===== config.mk =====
export PLATFORM = asap7
export DESIGN_NAME = seg7_scan
export DESIGN_NICKNAME = d
export VERILOG_FILES = /design/src/rtl/seg7_scan_pkg.sv /design/src/rtl/seg7_decode.sv /design/src/rtl/seg7_scan.sv
export SDC_FILE = /design/constraint.sdc
export NUM_CORES = 1
export LEC_CHECK = 0
export BUFFER_PORTS_ARGS = -buffer_cell BUFx2_ASAP7_75t_R
export CORE_ASPECT_RATIO = 1.4
export CORE_UTILIZATION = 35
export CORNER = WC
export DETAILED_ROUTE_END_ITERATION = 16
export GPL_ROUTABILITY_DRIVEN = 0
export GPL_TIMING_DRIVEN = 0
export PLACE_DENSITY = 0.62
export SYNTH_ARGS = -nofsm -noshare
export SYNTH_HDL_FRONTEND = slang
export SYNTH_HIERARCHICAL = 1
export SYNTH_MINIMUM_KEEP_SIZE = 0
export SYNTH_SLANG_ARGS = --single-unit
export TNS_END_PERCENT = 30

===== constraint.sdc =====
# times in ps, capacitances in fF
create_clock -name clk -period 625 [get_ports clk]
set_input_delay 125 -clock clk [delete_from_list [all_inputs] [get_ports clk]]
set_output_delay 125 -clock clk [all_outputs]
set_load 3 [all_outputs]

===== src/rtl/seg7_scan_pkg.sv =====
// Shared constants for the 4-digit multiplexed 7-segment scanner:
// display codes, anode select patterns and the blank segment pattern.
package seg7_scan_pkg;

    typedef logic [1:0] digit_idx_t;

    // Display codes beyond the decimal digits
    localparam logic [3:0] CODE_P     = 4'd10;
    localparam logic [3:0] CODE_UP    = 4'd11;
    localparam logic [3:0] CODE_DOWN  = 4'd12;
    localparam logic [3:0] CODE_DASH  = 4'd13;
    localparam logic [3:0] CODE_BLANK = 4'd15;

    // Active-low anode selects, one digit low at a time
    localparam logic [3:0] DIGIT_SEL0 = 4'b1110;
    localparam logic [3:0] DIGIT_SEL1 = 4'b1101;
    localparam logic [3:0] DIGIT_SEL2 = 4'b1011;
    localparam logic [3:0] DIGIT_SEL3 = 4'b0111;
    localparam logic [3:0] DIGIT_NONE = 4'b1111;

    // Active-low segments {g,f,e,d,c,b,a}, all off
    localparam logic [6:0] SEG_BLANK  = 7'b1111111;

    function automatic logic [3:0] digit_pattern(input digit_idx_t idx);
        logic [3:0] pat;
        case (idx)
            2'd0:    pat = DIGIT_SEL0;
            2'd1:    pat = DIGIT_SEL1;
            2'd2:    pat = DIGIT_SEL2;
            default: pat = DIGIT_SEL3;
        endcase
        return pat;
    endfunction

endpackage


===== src/rtl/seg7_decode.sv =====
// Combinational 4-bit display code to active-low 7-segment pattern {g,f,e,d,c,b,a}.
module seg7_decode
    import seg7_scan_pkg::*;
(
    input  logic [3:0] i_code,
    output logic [6:0] o_seg
);

    // Code lookup; unused codes 14 and 15 are blank
    always_comb begin
        o_seg = SEG_BLANK;
        case (i_code)
            4'd0:      o_seg = 7'b1000000;
            4'd1:      o_seg = 7'b1111001;
            4'd2:      o_seg = 7'b0100100;
            4'd3:      o_seg = 7'b0110000;
            4'd4:      o_seg = 7'b0011001;
            4'd5:      o_seg = 7'b0010010;
            4'd6:      o_seg = 7'b0000010;
            4'd7:      o_seg = 7'b1111000;
            4'd8:      o_seg = 7'b0000000;
            4'd9:      o_seg = 7'b0010000;
            CODE_P:    o_seg = 7'b0001100;
            CODE_UP:   o_seg = 7'b1011100;
            CODE_DOWN: o_seg = 7'b1100011;
            CODE_DASH: o_seg = 7'b0111111;
            default:   o_seg = SEG_BLANK;
        endcase
    end

endmodule


===== src/rtl/seg7_scan.sv =====
// Four-digit multiplexed 7-segment scanner. A prescaler produces one tick per
// digit slot; the digit index advances on each tick. Input values are captured
// into shadow registers once per frame (on the 3->0 wrap tick) so a frame
// never mixes old and new data. DIGIT and DISPLAY are registered together.
// Optional blinking is compiled in when SEG7_SCAN_BLINK_EN is defined.
module seg7_scan
    import seg7_scan_pkg::*;
#(
    parameter int SCAN_DIV     = 50000,
    parameter int BLINK_FRAMES = 250
) (
    input  logic       clk,
    input  logic       rst,
    input  logic       en,
    input  logic [3:0] value0,
    input  logic [3:0] value1,
    input  logic [3:0] value2,
    input  logic [3:0] value3,
    input  logic [3:0] blink_mask,
    output logic [3:0] DIGIT,
    output logic [6:0] DISPLAY,
    output logic       frame_done
);

    localparam int CW = $clog2(SCAN_DIV);

    logic [CW-1:0] r_count;
    digit_idx_t    r_idx;
    logic [3:0]    r_shadow [4];
    logic [3:0]    r_digit;
    logic [6:0]    r_display;
    logic          r_frame_done;

    logic          w_tick;
    logic          w_wrap;
    digit_idx_t    w_idx_next;
    logic [3:0]    w_value [4];
    logic [3:0]    w_code;
    logic [6:0]    w_seg;
    logic          w_hide;

    assign w_value[0] = value0;
    assign w_value[1] = value1;
    assign w_value[2] = value2;
    assign w_value[3] = value3;

    assign w_tick     = (r_count == CW'(SCAN_DIV - 1));
    assign w_wrap     = w_tick && (r_idx == 2'd3);
    assign w_idx_next = r_idx + 2'd1;

    // At the wrap the shadow is being loaded on this same edge, so take the
    // fresh input directly for digit 0 instead of the stale shadow.
    assign w_code = w_wrap ? w_value[0] : r_shadow[w_idx_next];

    seg7_decode u_decode (
        .i_code (w_code),
        .o_seg  (w_seg)
    );

    // Prescaler: one tick every SCAN_DIV cycles
    always_ff @(posedge clk) begin
        if (rst)         r_count <= '0;
        else if (w_tick) r_count <= '0;
        else             r_count <= r_count + CW'(1);
    end

    // Digit index advances once per tick, wrapping 3 -> 0
    always_ff @(posedge clk) begin
        if (rst)         r_idx <= 2'd0;
        else if (w_tick) r_idx <= w_idx_next;
    end

    // Shadow registers capture the inputs only at the frame wrap
    generate
        for (genvar gi = 0; gi < 4; gi++) begin : g_shadow
            always_ff @(posedge clk) begin
                if (rst)         r_shadow[gi] <= CODE_BLANK;
                else if (w_wrap) r_shadow[gi] <= w_value[gi];
            end
        end
    endgenerate

`ifdef SEG7_SCAN_BLINK_EN
    localparam int BCW = (BLINK_FRAMES > 1) ? $clog2(BLINK_FRAMES) : 1;

    logic [BCW-1:0] r_blink_cnt;
    logic           r_blink_on;
    logic           w_blink_on_next;

    // Phase for the frame being entered; a whole frame uses one phase
    assign w_blink_on_next = (w_wrap && (r_blink_cnt == BCW'(BLINK_FRAMES - 1)))
                             ? ~r_blink_on : r_blink_on;
    assign w_hide = blink_mask[w_idx_next] && !w_blink_on_next;

    // Frame counter and blink phase, toggled every BLINK_FRAMES frames
    always_ff @(posedge clk) begin
        if (rst) begin
            r_blink_cnt <= '0;
            r_blink_on  <= 1'b1;
        end else if (w_wrap) begin
            r_blink_on <= w_blink_on_next;
            if (r_blink_cnt == BCW'(BLINK_FRAMES - 1)) r_blink_cnt <= '0;
            else                                       r_blink_cnt <= r_blink_cnt + BCW'(1);
        end
    end
`else
    logic w_unused_blink;
    assign w_unused_blink = ^{blink_mask, BLINK_FRAMES[0]};
    assign w_hide         = 1'b0;
`endif

    // Registered outputs: anode and segments change together on a tick
    always_ff @(posedge clk) begin
        if (rst) begin
            r_digit      <= DIGIT_NONE;
            r_display    <= SEG_BLANK;
            r_frame_done <= 1'b0;
        end else begin
            r_frame_done <= w_wrap;
            if (w_tick) begin
                if (!en) begin
                    r_digit   <= DIGIT_NONE;
                    r_display <= SEG_BLANK;
                end else begin
                    r_digit   <= digit_pattern(w_idx_next);
                    r_display <= w_hide ? SEG_BLANK : w_seg;
                end
            end
        end
    end

    assign DIGIT      = r_digit;
    assign DISPLAY    = r_display;
    assign frame_done = r_frame_done;

endmodule


# Word level (Yosys, flattened, before mapping)
# Memories as Yosys holds them, arrays and structs flattened.
# Index checks and enable logic that the tools add are counted.
# totals
wordCells	33
memories	2
romBits	112
ram_bits	16
out_inout_bits	12
ff_bits	30
# memory_table
name	depth	width	rd	rd_ports_with_merged_regs	wr	line	source
(no name shown)	16	7	1	0	0	seg7_decode.sv:12	case (i_code)
r_shadow	4	4	1	0	4	seg7_scan.sv:29	logic [3:0] r_shadow [4];
# classes
n_reduce_logical	3
muxes	13
n_eq_ne	4
n_bitwise	4
add_sub_neg	2
# ops
op	n
two-way mux 4 bit	6
adder 16 x 1 -> 16 bit (second input constant)	1
== test 16 bit (second input constant)	1
case mux 4 bit (3 select lines)	1
two-way mux 7 bit	1
two-way mux 1 bit	5
== test 2 bit (second input constant)	2
OR 1 bit	4
adder 2 x 1 -> 2 bit (second input constant)	1
== test 2 x 1 -> 1 bit (second input constant)	1
logical NOT 2 bit	1
OR reduction 2 bit	1
logical AND 1 bit	1

# Logic depth before layout (Yosys ltp)
# Gate-level depths: netlist of run 1.
# logic_depth
word_depth	6
depth_mapped	12
depth_no_buf	9

# By module
# The synthesis of run 1 kept the hierarchy.
# modules_own_cells
mod	cells_per_inst	seq_area_each_um2	area_each_um2	instances
seg7_scan	248	13.414	32.922	1
seg7_decode	29	0.000	3.018	1

# Worst setup path before layout of run 1
# No wires, ideal clock.
# synth_timing
path_kind	flip-flop to flip-flop
startpoint	reg r_count[1]
endpoint	reg r_display[6], in the netlist DISPLAY[6]
synth_period_minus_slack_ps	537.0
slack_ps	88.0
path_buffers	2
arrival_ps	507.1
path_stages_with_launch	12
cell_sequence	DFFHQNx1 OR4x1 OR5x1 BUFx3 NOR3x1 OA21x2 BUFx4f OA211x2 AOI21x1 NAND2x1 INVx1 AOI22x1
# synth_between
elab_chain_cells	5
# synth_lines
element	line	source
from (decl)	seg7_scan.sv:27	logic [CW-1:0] r_count;
from (signal assigned)	seg7_scan.sv:64	else r_count <= r_count + CW'(1);
== test 16 bit	seg7_scan.sv:47	assign w_tick = (r_count == CW'(SCAN_DIV - 1));
logical AND 1 bit	seg7_scan.sv:48	assign w_wrap = w_tick && (r_idx == 2'd3);
two-way mux 4 bit	seg7_scan.sv:53	assign w_code = w_wrap ? w_value[0] : r_shadow[w_idx_next];
net w_code[3]	seg7_scan.sv:38	logic [3:0] w_code;
memory read (16 x 7 bit)	n/a	
net w_seg[6]	seg7_scan.sv:39	logic [6:0] w_seg;
two-way mux 7 bit	seg7_scan.sv:121	if (!en) begin
to (signal assigned)	seg7_scan.sv:126	r_display <= w_hide ? SEG_BLANK : w_seg;
to (decl)	seg7_scan.sv:31	logic [6:0] r_display;
# The timed path passes the listed nets, and every way through them passes these cells.
# A chain may end at the register's enable or synchronous reset.

# Worst setup path in the final report of run 1
# layout_timing
startpoint	reg r_count[1]
endpoint	reg r_display[0], in the netlist DISPLAY[0]
# Same word-level chain as after synthesis.

==> results of run 1 <==
-- power by group --
group,total [mW],switching [mW],internal [mW]
Clock,0.0427,0.0209,0.0218
Sequential,0.0692,0.000497,0.0685
Combinational,0.00515,0.00232,0.00244
-- placed cells by master (no fill, tap or decap), drive strengths merged, types with 4 or more instances in the layout --
master and n:
OR4 4, NAND2 18, AO21 14, OA22 12, AND4 4, BUF 58
XOR2 4, OA211 6, OA21 12, AND3 12, OR2 7, AO31 6
NOR2 6, OR5 9, NOR3 5, AND2 10, DFFHQN 46, AOI22 11
INV 48, OAI21 4, OR3 8
-- logic make-up after synthesis --
logic type / after synthesis / share of synthesized area
buf+inv: 70 / 0.116
simple gates: 86 / 0.234
flops: 46 / 0.373
fa+ha+maj: 1 / 0.00365
compound gates: 68 / 0.247
xor+xnor: 6 / 0.0268
-- routing by layer --
layer / part of all wire / track usage / wire, um
M2: 0.39 / 0.106 / 238
M3: 0.51 / 0.110 / 309
M4: 0.053 / 0.0174 / 32
M5: 0.038 / 0.0219 / 23
M6: 0 / 0 / 0
M7: 0 / 0 / 0
-- registers in the layout, summed over array words and instances, names as in the netlist --
register    flops
r_shadow       16
r_count        16
DISPLAY         7
DIGIT           4
r_idx           2
frame_done      1
-- worst max path at each step --
stage	depth (start not counted)	start	endpoint
CTS	11	r_count[1]	DISPLAY[0]
finish	11	r_count[1]	DISPLAY[0]
floorplan	11	r_count[1]	DISPLAY[6]
global route	11	r_count[1]	DISPLAY[0]
global placement	11	r_count[1]	DISPLAY[0]
detailed placement	11	r_count[1]	DISPLAY[0]
-- layout make-up --
| cell class | instances | area [um^2] | area share |
|---|---|---|---|
| clock buffer | 7 | 0.919 | 0.0221 |
| multi-input combinational | 161 | 18.4 | 0.442 |
| buffer | 22 | 2.04 | 0.0491 |
| tap | 88 | 2.57 | 0.0618 |
| inverter | 48 | 2.11 | 0.0509 |
| sequential | 46 | 13.4 | 0.323 |
| timing repair buffer | 29 | 2.11 | 0.0509 |
-- worst max-delay path, stage by stage (launching register included) --
cell and delay (ps):
DFFHQNx1 113, OR4x1 91, OR5x1 81, BUFx3 41, NOR3x1 34, OA21x2 43, BUFx4f 35, INVx1 21
AND4x1 28, OR3x2 52, INVx1 17, AOI22x1 18
==> impl_metrics.ini, run 1 <==
[clocking]
root_buffer = BUFx4
postCtsSetupRepairBufs = 0
h-tree-depth = 2
cts_tree = built
cts_hold_buf = 0
clk_pin_slew_ps = 35
post_cts_resized = 0
clock-sinks = 46
clockBufferDepth = 2
clk_latency_ps = 82
numCtsBuffers = 5

[worst_hold_path]
hp-class = in2reg
hold_path_depth = 2
min-delay-start = en
holdPathEnd = DIGIT[0]

[global_route]
grt-ovfl-total = 0
gr-usage-all-layers = 0.0526
grt_pass1_wl_mm = 1.01
grt_max_degree = 14
grt_pass1_vias = 2312

[die]
dieArea_um2 = 148
fp.dieW_um = 10.6
start_util = 0.355
std_cell_rows = 44
ios = 35
coreArea_um2 = 101
die_h_um = 14.0

[power]
p_leak_nw = 537
power_density_nw_per_um2 = 2820
ir_drop_uv = 916
finalPower_mw = 0.117

[synth]
postSynth.asyncResetShare = 0
syn_inst = 277
synth_top_area_share = 0.373
syn_area_um2 = 35.9
syn-mean-instance-area_um2 = 0.130
synth-seq-area-share = 0.373
ys_ff_latch = 46
synth_commonest_cells = INVx1, DFFHQNx1, NAND2x1
ys_top_cells_by_area = DFFHQNx1, INVx1, OA22x2, AOI22x1, NAND2x1
synth_top_area_cell = DFFHQNx1
yosysMostFrequentCell = INVx1
synth_ff_type = DFFHQNx1
ys_warn_count = 33
synth_nets = 300
ys_types = 33

[routing]
postRouteAntennaNets = 0
drc = 0
vias_per_cell = 5.90
drt-pass1-iter-count = 3
drt-initial-drc-count = 77
drt-wirelength-per-cell_um = 1.50
drt-total-wl_um = 603
dr_total_vias = 2366

[layout]
n_antenna_cell = 0
fillers = 528
layout.cells.non_filler = 401
nets = 336
area_growth_pct = 15.6
drive_above_1_share = 0.390
final_core_util = 0.410
final_area_um2 = 41.5

[job]
maxCapViolations = 0

[sta]
post-route-min-period_ps = 578
finClkSkew_ps = 5.47
drv_slew = 0
period_share = 0.924
whs_ps = 61.7
fmax_mhz = 1730
setup_ws_ps = 47.3
tightest_slew_ps = 121
setup_tns_ps = 0
relSlewSlack = 0.623
hold_viol_final = 0
rsz0062_at_grt = no
setup_viol = 0

[worst_setup_path]
crit_type = reg2reg
critPathLaunchType = register
critPathRequiredTime_ps = 705
crit_arrival_ps = 657
reg2reg_depth = 11
path_max_fanout = 10
rrSetupSlack_ps = 47
crit_path_end_kind = register
rr_endpoint = DISPLAY[0]
r2r-start = r_count[1]

[placement]
io_buffers = 29
dp_slack_ps = 55.6
dp_hpwl_um = 469
place_area_um2 = 40.6
numPlacedInstances = 394

[outcome]
status = completed
Note: power is estimated with default switching activity, not from simulation.
==> run 2, diff against run 1 <==
Settings changed: CORE_ASPECT_RATIO 1.4 to 0.8.
==> run 2 against run 1 <==
Net effect: design area down 1.6%; final cell count is 5.2% lower; register-to-register slack barely moved; combinational power about the same; critical path type unchanged.
==> impl_metrics.ini, run 2 (synthesized netlist as in run 1, its figures left out) <==
[outcome]
status = completed

[power]
ir_drop_uv = 1560
power_density_nw_per_um2 = 2830
p_leak_nw = 536
finalPower_mw = 0.116

[clocking]
clk_pin_slew_ps = 37
cts_tree = built
post_cts_resized = 0
clockBufferDepth = 2
postCtsSetupRepairBufs = 0
clk_latency_ps = 84
numCtsBuffers = 5
cts_hold_buf = 0
root_buffer = BUFx4
h-tree-depth = 2
clock-sinks = 46

[routing]
wl_m3_um = 260
vias_per_cell = 6.33
drt-total-wl_um = 599
route.m4.wl_um = 37
drt-wirelength-per-cell_um = 1.58
drt-initial-drc-count = 64
drt-pass1-iter-count = 4
drc = 0
postRouteAntennaNets = 0
routedLengthm2_um = 280
dr_total_vias = 2406

[sta]
hold_viol_final = 0
drv_slew = 0
setup_tns_ps = 0
finClkSkew_ps = 6.21
rsz0062_at_grt = no
period_share = 0.923
relSlewSlack = 0.606
fmax_mhz = 1730
tightest_slew_ps = 126
whs_ps = 57.9
setup_viol = 0
post-route-min-period_ps = 577

[layout]
area_growth_pct = 13.8
nets = 336
final_cell_mix = INVx1, DFFHQNx1, BUFx2, NAND2x1, AO21x1
final_area_um2 = 40.9
layout_commonest_cell = INVx1
layout.cells.non_filler = 380
n_antenna_cell = 0
drive_above_1_share = 0.392

[placement]
numPlacedInstances = 372
place_area_um2 = 40.0
io_buffers = 29
dp_hpwl_um = 461

[global_route]
grt_pass1_wl_mm = 1.02
grt_pass1_vias = 2347
grt-ovfl-total = 0
gr-usage-all-layers = 0.0527
grt_max_degree = 14

[worst_setup_path]
crit_type = reg2reg
path_delay_family = simple AND/OR/NAND/NOR gates
path_max_fanout = 10
crit_chain = OR4x1 > OR5x1 > BUFx3 > NOR3x1 > OA21x2 > BUFx4f > INVx1 > AND4x1 > OR3x2 > INVx1 > AOI22x1
critPathRequiredTime_ps = 706
crit_path_end_kind = register
critPathLaunchType = register
path_common_cell = INVx1
crit_slowest_cell = DFFHQNx1
slowest_delay_ps = 112
critPathBufInv = 4
r2r-start = r_count[1]
startpoint = r_count[1]
crit_arrival_ps = 658

[die]
start_util = 0.357
die_h_um = 11.1
std_cell_rows = 33
coreArea_um2 = 101
dieArea_um2 = 147
ios = 35
fp.dieW_um = 13.3

[worst_hold_path]
min-delay-start = en
hp-class = in2reg

[job]
maxCapViolations = 0
==> run 2: cell count changes in the layout (fill, tap and decap cells not counted) <==
cell / before / now
BUFx10: 2 / 1
BUFx2: 43 / 44
BUFx4f: 1 / 2
==> run 2: path summary, 6_finish.rpt <==
path	to	slack (ps)	cells past startpoint
worst max register to register	DISPLAY[0]	48	11
worst max-delay path	DISPLAY[0]	48	11
worst min register to register	DISPLAY[2]	77	1
worst min-delay path	DIGIT[0]	58	2
==> run 2: where the power goes <==
group	internal [mW]	switching, mW	total, mW
clock	0.0200	0.0215	0.0415
combinational	0.00244	0.00235	0.00518
sequential	0.0685	0.000495	0.0691
total	0.0910	0.0243	0.116
==> run 2: metrics by stage <==
stage | setup slack, ps | util
6_report | 47.9 | 0.407
5_1_grt | 31.6 | 0.407
4_1_cts | 50.3 | 0.407
3_5_place_dp | 56.6 | 0.398
3_3_place_gp | 54.4 | 0.398
2_1_floorplan | 88.0 | -
==> run 2: layout make-up <==
type,instances,area (um^2)
tap,66,1.92
fill,500,59.7
inverter,48,2.11
sequential,46,13.4
clock buffer,8,0.904
multi-input combinational,161,18.4
timing repair buffer,29,2.11
buffer,22,2.04
==> run 2: per-layer routing <==
metal  up-vias  share of wire  GRT usage
M1        1014              -          -
M2        1294           0.47      0.128
M3          74           0.43     0.0922
M4          24          0.062     0.0205
M5           0          0.033     0.0190
M6           0              0          0
M7           -              0          0
==> run 2: worst register-to-register path, stage by stage, from the launching register on <==
cell and delay [ps]:
DFFHQNx1 112, OR4x1 92, OR5x1 79, BUFx3 39, NOR3x1 37, OA21x2 45
BUFx4f 35, INVx1 20, AND4x1 28, OR3x2 53, INVx1 18, AOI22x1 18
